$ cat src/rtl/regfile_port_ctrl.sv
// Processor-side access controller for a 32x32 register file: two-operand fetch
// with bypass of the draining writeback, register-0 semantics and a 2-entry write queue.
module regfile_port_ctrl #(
  parameter int N     = 32,
  parameter int R     = 32,
  parameter int ASIZE = $clog2(R)
) (
  input  logic             clk,
  input  logic             rst,
  input  logic             req_valid,
  output logic             req_ready,
  input  logic [ASIZE-1:0] req_rs1,
  input  logic [ASIZE-1:0] req_rs2,
  output logic             rsp_valid,
  input  logic             rsp_ready,
  output logic [N-1:0]     rsp_data1,
  output logic [N-1:0]     rsp_data2,
  input  logic             wb_valid,
  output logic             wb_ready,
  input  logic [ASIZE-1:0] wb_id,
  input  logic [N-1:0]     wb_data,
  output logic [ASIZE-1:0] rf_reg_id_r1,
  output logic [ASIZE-1:0] rf_reg_id_r2,
  input  logic [N-1:0]     rf_data_out1,
  input  logic [N-1:0]     rf_data_out2,
  output logic [ASIZE-1:0] rf_reg_id_w,
  output logic [N-1:0]     rf_data_in,
  output logic             rf_wr
);

  typedef enum logic [1:0] {IDLE, ISSUE, CAPTURE, RESP} state_t;

  state_t           state_q, state_d;
  logic [ASIZE-1:0] rs1_q, rs1_d, rs2_q, rs2_d;
  logic [ASIZE-1:0] rd_id1_q, rd_id1_d, rd_id2_q, rd_id2_d;
  logic [N-1:0]     rsp_data1_q, rsp_data1_d, rsp_data2_q, rsp_data2_d;
  logic             rsp_valid_q, rsp_valid_d;
  logic [ASIZE-1:0] q_id_q   [2];
  logic [ASIZE-1:0] q_id_d   [2];
  logic [N-1:0]     q_data_q [2];
  logic [N-1:0]     q_data_d [2];
  logic             head_q, head_d;
  logic [1:0]       count_q, count_d;

  logic             pop, push, tail, accept;
  logic [ASIZE-1:0] head_id;
  logic [N-1:0]     head_data;

  always_comb begin
    head_id   = q_id_q[head_q];
    head_data = q_data_q[head_q];
    // Draining is held off in ISSUE so the file is stable while it samples the read ids
    pop       = (count_q != 2'd0) && (state_q != ISSUE);
    wb_ready  = rst && (count_q != 2'd2);
    push      = wb_valid && wb_ready;
    tail      = head_q ^ count_q[0];
    req_ready = rst && ((state_q == IDLE) || ((state_q == RESP) && rsp_ready));
    accept    = req_valid && req_ready;

    rf_wr        = pop && (head_id != '0);
    rf_reg_id_w  = head_id;
    rf_data_in   = head_data;
    rf_reg_id_r1 = rd_id1_q;
    rf_reg_id_r2 = rd_id2_q;
    rsp_valid    = rsp_valid_q;
    rsp_data1    = rsp_data1_q;
    rsp_data2    = rsp_data2_q;

    q_id_d   = q_id_q;
    q_data_d = q_data_q;
    if (push) begin
      q_id_d[tail]   = wb_id;
      q_data_d[tail] = wb_data;
    end
    head_d  = pop ? ~head_q : head_q;
    count_d = count_q + {1'b0, push} - {1'b0, pop};

    state_d     = state_q;
    rs1_d       = rs1_q;
    rs2_d       = rs2_q;
    rsp_data1_d = rsp_data1_q;
    rsp_data2_d = rsp_data2_q;
    case (state_q)
      IDLE: if (accept) state_d = ISSUE;
      ISSUE: state_d = CAPTURE;
      CAPTURE: begin
        // The write committing at this edge is invisible to the file read, so forward it
        if (rs1_q == '0)                      rsp_data1_d = '0;
        else if (rf_wr && (head_id == rs1_q)) rsp_data1_d = head_data;
        else                                  rsp_data1_d = rf_data_out1;
        if (rs2_q == '0)                      rsp_data2_d = '0;
        else if (rf_wr && (head_id == rs2_q)) rsp_data2_d = head_data;
        else                                  rsp_data2_d = rf_data_out2;
        state_d = RESP;
      end
      RESP: if (rsp_ready) state_d = req_valid ? ISSUE : IDLE;
      default: state_d = IDLE;
    endcase
    if (accept) begin
      rs1_d = req_rs1;
      rs2_d = req_rs2;
    end

    rsp_valid_d = (state_d == RESP);
    rd_id1_d    = (state_d == ISSUE) ? rs1_d : '0;
    rd_id2_d    = (state_d == ISSUE) ? rs2_d : '0;
  end

  always_ff @(posedge clk or negedge rst) begin
    if (!rst) begin
      state_q     <= IDLE;
      rs1_q       <= '0;
      rs2_q       <= '0;
      rd_id1_q    <= '0;
      rd_id2_q    <= '0;
      rsp_data1_q <= '0;
      rsp_data2_q <= '0;
      rsp_valid_q <= 1'b0;
      q_id_q[0]   <= '0;
      q_id_q[1]   <= '0;
      q_data_q[0] <= '0;
      q_data_q[1] <= '0;
      head_q      <= 1'b0;
      count_q     <= 2'd0;
    end else begin
      state_q     <= state_d;
      rs1_q       <= rs1_d;
      rs2_q       <= rs2_d;
      rd_id1_q    <= rd_id1_d;
      rd_id2_q    <= rd_id2_d;
      rsp_data1_q <= rsp_data1_d;
      rsp_data2_q <= rsp_data2_d;
      rsp_valid_q <= rsp_valid_d;
      q_id_q      <= q_id_d;
      q_data_q    <= q_data_d;
      head_q      <= head_d;
      count_q     <= count_d;
    end
  end

endmodule

$ cat config.mk
export PLATFORM = ihp-sg13g2
export DESIGN_NAME = regfile_port_ctrl
export DESIGN_NICKNAME = d
export VERILOG_FILES = /design/src/rtl/regfile_port_ctrl.sv
export SDC_FILE = /design/constraint.sdc
export NUM_CORES = 1
export LEC_CHECK = 0
export ABC_CLOCK_PERIOD_IN_PS = 1700
export BUFFER_PORTS_ARGS = -buffer_cell sg13g2_buf_2
export CORE_MARGIN = 35
export CORE_UTILIZATION = 54
export CTS_CLUSTER_SIZE = 7
export DETAILED_ROUTE_END_ITERATION = 8
export PLACE_DENSITY = 0.82
export SETUP_SLACK_MARGIN = 0.4
export SYNTH_ARGS = -nofsm -noshare
export SYNTH_HDL_FRONTEND = slang
export SYNTH_SLANG_ARGS = --single-unit
$ cat constraint.sdc
create_clock -name clk -period 1.7 [get_ports clk]
set_input_delay 0.255 -clock clk [delete_from_list [all_inputs] [get_ports clk]]
set_output_delay 0.255 -clock clk [all_outputs]
set_load 0.05 [all_outputs]
# Yosys cells after proc, flatten, opt, wreduce, memory -nomap -nowiden
# Index checks and enable logic that the tools add are counted.
# totals
out_inout_bits	115
ff_bits	164
input_bits	116
elab_cells	72
# classes
addsub	2
n_mux	24
n_reduce_logical	16
order_cmp	3
eq_ne	9
bitwise_logic	4
# ops
op	count
2-to-1 mux 32 bit	8
bitwise mux 64 bit	1
2-to-1 mux 5 bit	8
demux 32 bit (select 1 bit)	1
bitwise mux 10 bit	1
== test 5 bit	2
logical AND 1 bit	10
zero test 5 bit	2
case mux 2 bit (4 select lines)	1
== test 2 bit (second input constant)	3
demux 5 bit (select 1 bit)	1
nonzero test 5 bit	1
== test 2 x 1 -> 1 bit (second input constant)	2
>= comparator 2 bit (second input constant)	2
2-to-1 mux 2 bit	2
inverter 1 -> 2 bit	2
adder 2 x 1 -> 2 bit	1
zero test 2 bit	1
less-than comparator 2 x 1 -> 1 bit (second input constant)	1
inequality test 2 x 1 -> 1 bit (second input constant)	1
inequality test 2 bit (second input constant)	1
nonzero test 2 bit	1
subtractor 2 x 1 -> 2 bit	1
logical OR 1 bit	1
3 further kinds	3

# Longest topological paths before layout
# depth
ltp_word	9
depth_mapped	9
mapped_depth_nobuf	5

# Least setup slack after synthesis
# No wires, ideal clock.
# synth_timing
kind	register -> register
startpoint	register head_q
endpoint	register rsp_data2_q[10], in the netlist rsp_data2[10]
synth_period_minus_slack_ns	1.401
n_path_buf	3
setup_time_ns	0.118
path_slack_ns	0.299
arrival_time_ns	1.283
t_required_ns	1.582
stages_incl_launch_ff	9
cell_sequence	dfrbpq_1 -> buf_16 -> mux2_1 -> xnor2_1 -> nand3_1 -> or4_1 -> buf_8 -> buf_16 -> mux2_1
# synth_via
elab_chain_len	9
word_cells_on_any_way	13
cone_classes	eq/ne: 1; mux: 8; bitwise: 1; reduce/logical: 3
# synth_rtl
element	line	text
from (decl)	42	logic head_q, head_d;
from (signal assigned)	123	head_q <= 1'b0;
from (signal assigned)	136	head_q <= head_d;
inverter 1 -> 2 bit (implied by the code) (*)	50	head_id = q_id_q[head_q];
2-to-1 mux 5 bit (implied by the code) (*) (3 in a row)	50	
named net rf_reg_id_w[4]	26	output logic [ASIZE-1:0] rf_reg_id_w,
nonzero test 5 bit	60	rf_wr = pop && (head_id != '0);
logical AND 1 bit	60	
logical AND 1 bit (*)	92	else if (rf_wr && (head_id == rs2_q)) rsp_data2_d = head_data;
2-to-1 mux 32 bit (*)	92	
2-to-1 mux 32 bit (*)	91	if (rs2_q == '0) rsp_data2_d = '0;
to (signal assigned)	132	rsp_data2_q <= rsp_data2_d;
to (decl)	36	logic [N-1:0] rsp_data1_q, rsp_data1_d, rsp_data2_q, rsp_data2_d;
# The timed path passes the listed nets; every way through them passes the cells marked *. The select of a mux whose other input is x is not followed.
# A chain may end at the register's enable or synchronous reset.

# Final worst setup path
# layout_timing
startpoint	register head_q
endpoint	register rsp_data2_q[28], in the netlist rsp_data2[28]
# layout_via
elab_chain_len	9
word_cells_on_any_way	13
cone_classes	eq/ne: 1; mux: 8; bitwise: 1; reduce/logical: 3
# layout_rtl
element	line
inverter 1 -> 2 bit (implied by the code) (*)	50, 51
2-to-1 mux 5 bit (implied by the code) (3 in a row)	50
nonzero test 5 bit	60
logical AND 1 bit	60
logical AND 1 bit	92
2-to-1 mux 32 bit (*)	92
2-to-1 mux 32 bit (*)	91
# Every way passes the cells marked *; elsewhere a longest branch is shown, timed or not. The select of a mux whose other input is x is not followed.

==> impl_metrics.tcl <==
set metrics [dict create \
    status "finished with violations" \
    failed_checks "max-fanout violations" \
    clk_pin_slew_ns 0.03 \
    clockBufferDepth 3 \
    final_antenna_net_count 0 \
    cts_tree "done" \
    synth.area.top_cells "dfrbpq_1 (53%), mux2_1 (18%), a22oi_1 (4.6%)" \
    grt_pass1_wl_um 61600 \
    fin_crit_ns 1.51 \
    grt_pass1_vias 7545 \
    critPathTopFamily "simple AND/OR/NAND/NOR gates" \
    ff_latch_area_um2 8040 \
    end_kind "flip-flop" \
    tightest_slew_ns 0.264 \
    post_synth.cell_area_avg_um2 19.1 \
    cp.arrival_ns 1.76 \
    peakVddDrop_v 0.0344 \
    grtUsageTotal_pct 9.65 \
    start_util_pct 55.8 \
    internal-power_mw 16.5 \
    drtPass1Iterations 5 \
    ios 231 \
    dp.final_hpwl_um 31300 \
    numCtsBuffers 49 \
    yosysTopAreaCellShare_pct 52.9 \
    cpMostUsedCell "buf_8" \
    slew_headroom_pct 89.5 \
    synth_cells 797 \
    wl_um 44600 \
    coreArea_um2 27200 \
    setup_violations 0 \
    min_path_cells 2 \
    required_ns 1.94 \
    route.metal4.wl_um 2450 \
    clk_latency_ns 0.37 \
    grt_start_max_net_pins 17 \
    wl_per_cell_um 36.6 \
    multi_input_area_um2 6150 \
    crit_fanout 8 \
    antenna_found_initial 0 \
    num_tap_cells 0 \
    die_h_um 238 \
    routed_via_density 6.34 \
    ys_types 25 \
    max_stage_delay_ns 0.25 \
    dr_wl_metal3_um 18000 \
    drive_gt1_share_pct 37.7 \
    grt_setup_unrepaired "yes" \
    crit_path_top_delay_cell "or4_1" \
    dieArea_um2 56500 \
    pwr-share-clk_pct 16.1 \
    syn_area_um2 15200 \
    drt_iter0_drc 582 \
    setup_ws_ns 0.186 \
    fp-row-count 43 \
    synth_fp_nets 913 \
    ys_seq_elements 164 \
    seqPwrFrac_pct 34.6 \
    diodes 0 \
    drc 0 \
    path_depth 8 \
    hold_buffers 0 \
    max_freq_ghz 0.661 \
    area_delta_synth_final_pct 42.3 \
    drt-metal2-wl_um 24200 \
    vias 7731 \
    min_path_type "in -> reg" \
    drv_fanout 1 \
    crit_chain "buf_8 -> mux2_2 -> xnor2_1 -> nand3_1 -> or4_1 -> buf_8 -> buf_16 -> mux2_1" \
    r2r_cells 8 \
    yosysWarnings 1 \
    portBuffers 230 \
    clock-skew-final_ns 0.00706 \
    p_switching_mw 9.00 \
    crit_buf_inv 3 \
    finalCritPeriodShare_pct 89.0 \
    grt-ovfl-total 0 \
    die_w_um 238 \
    cts-root-buf "buf_8" \
    power.density_nw_per_um2 1180 \
    cts_htree_levels 5 \
    synth_top_area_cell "dfrbpq_1" \
    p_leak_nw 602 \
    hold_violations 0 \
    tns_ns 0 \
    power_mw 25.5 \
    fillers 930 \
    maxCapViolations 0 \
    pre_cts_slack_ns 0.137 \
    cts_sinks 164 \
    power_switching_share_pct 35.3 \
    critPathLaunchType "flip-flop" \
    slew_viol_final 0 \
    gp_congestion 0.578 \
    layout.nets 1332 \
    path_class "reg -> reg" \
    ys_seq_area_share_pct 52.9 \
    p_comb_share_pct 49.3 \
]
timing repair:
| action | CTS | global route |
|---|---|---|
| setup endpoints to repair | 142 | 171 |
| setup buffers | 51 | 31 |
| resized for setup | 221 | 75 |
| pin swaps | 14 | 9 |
final cells by class:
cell class | instances | share of cell area (%)
clock inverters | 4 | 0.101
flip-flops and latches | 164 | 37.2
repair buffers | 424 | 24.4
clock buffers | 50 | 7.00
multi-input cells | 474 | 28.5
inverters | 103 | 2.87
power groups by stage:
stage               sequential [mW]  clock [mW]  combinational (mW)
detailed placement             8.71           0                9.23
CTS                            8.74        4.08                11.4
finish                         8.81        4.10                12.6
global placement               8.67           0                9.05
global route                   8.96        4.28                13.2
floorplan                      9.72           0                5.51
logic make-up (layout without fill, tap and decap cells):
logic type | count (synthesis) | in the layout | synth area share, %
AO/OA/AOI/OAI | 175 | 175 | 11.3
flip-flops | 164 | 164 | 52.9
buffers and inverters | 159 | 581 | 8.84
multiplexers | 155 | 155 | 18.5
AND/OR/NAND/NOR | 131 | 131 | 7.16
XOR/XNOR | 13 | 13 | 1.24
path summary, 6_finish.rpt:
kind | startpoint | end | slack (ns)
min reg2reg | q_data_q[37]$_DFFE_PN0P_ | q_data_q[37]$_DFFE_PN0P_ | 0.31
min in group asynchronous | rst | count_q[1]$_DFF_PN0_ | 0.13
max in group asynchronous | rst | rsp_data2[28]$_DFFE_PN0P_ | 0.62
min | wb_data[22] | q_data_q[54]$_DFFE_PN0P_ | 0.08
max reg2reg | head_q$_DFFE_PN0P_ | rsp_data2[28]$_DFFE_PN0P_ | 0.19
max | head_q$_DFFE_PN0P_ | rsp_data2[28]$_DFFE_PN0P_ | 0.19
per-stage QoR:
| step | area, um^2 | hold WS [ns] | instances | utilization [%] |
|---|---|---|---|---|
| global route | 21600 | 0.0446 | 1219 | 79.3 |
| floorplan | 15200 | 0.291 | 797 | - |
| finish | 21600 | 0.0836 | 1219 | 79.3 |
| CTS | 20900 | 0.0619 | 1188 | 76.6 |
| global placement | 17500 | 0.307 | 1082 | 64.1 |
| detailed placement | 17500 | 0.307 | 1083 | 64.1 |
synthesized netlist by cell type:
| cell | n |
|---|---|
| mux2_2 | 2 |
| or4_1 | 2 |
| and2_1 | 11 |
| nand2_1 | 67 |
| nor2_1 | 5 |
| nor2b_1 | 35 |
| nor4_2 | 1 |
| a22oi_1 | 64 |
| a21oi_1 | 40 |
| nand2b_1 | 3 |
| o21ai_1 | 68 |
| nor3_1 | 2 |
| xnor2_1 | 9 |
| nor4_1 | 2 |
| nor2_2 | 1 |
| inv_1 | 103 |
| a21o_1 | 3 |
| nand3_1 | 2 |
| dfrbpq_1 | 164 |
| buf_2 | 21 |
| buf_16 | 8 |
| xor2_1 | 4 |
| mux2_1 | 153 |
| buf_1 | 25 |
| buf_8 | 2 |
registers in the layout, indices dropped and copies added, names as in the netlist:
name          flops
q_data_q         64
rsp_data1        32
rsp_data2        32
q_id_q           10
rf_reg_id_r1      5
rf_reg_id_r2      5
rs1_q             5
rs2_q             5
count_q           2
state_q           2
head_q            1
rsp_valid         1
layer usage:
metal	vias up	GRT usage (%)	share of wire, %
Metal2	3715	25.5	54
Metal3	333	14.0	40
Metal4	2	0.337	5.5
Metal1	3681	-	-
Metal5	-	0	0.0067
layout by cell type, fill, tap and decap left out, types with 11 or more instances in the layout:
cell type | netlist | final
buf_2 | 21 | 204
and2_1 | 11 | 11
nor2b_2 | 0 | 32
dfrbpq_1 | 164 | 162
mux2_1 | 153 | 150
nand2_1 | 67 | 67
o21ai_1 | 68 | 68
inv_1 | 103 | 74
a22oi_1 | 64 | 64
buf_4 | 0 | 13
inv_2 | 0 | 33
buf_8 | 2 | 94
buf_16 | 8 | 35
a21oi_2 | 0 | 33
buf_1 | 25 | 128
Power figures use the tool's default switching activity.
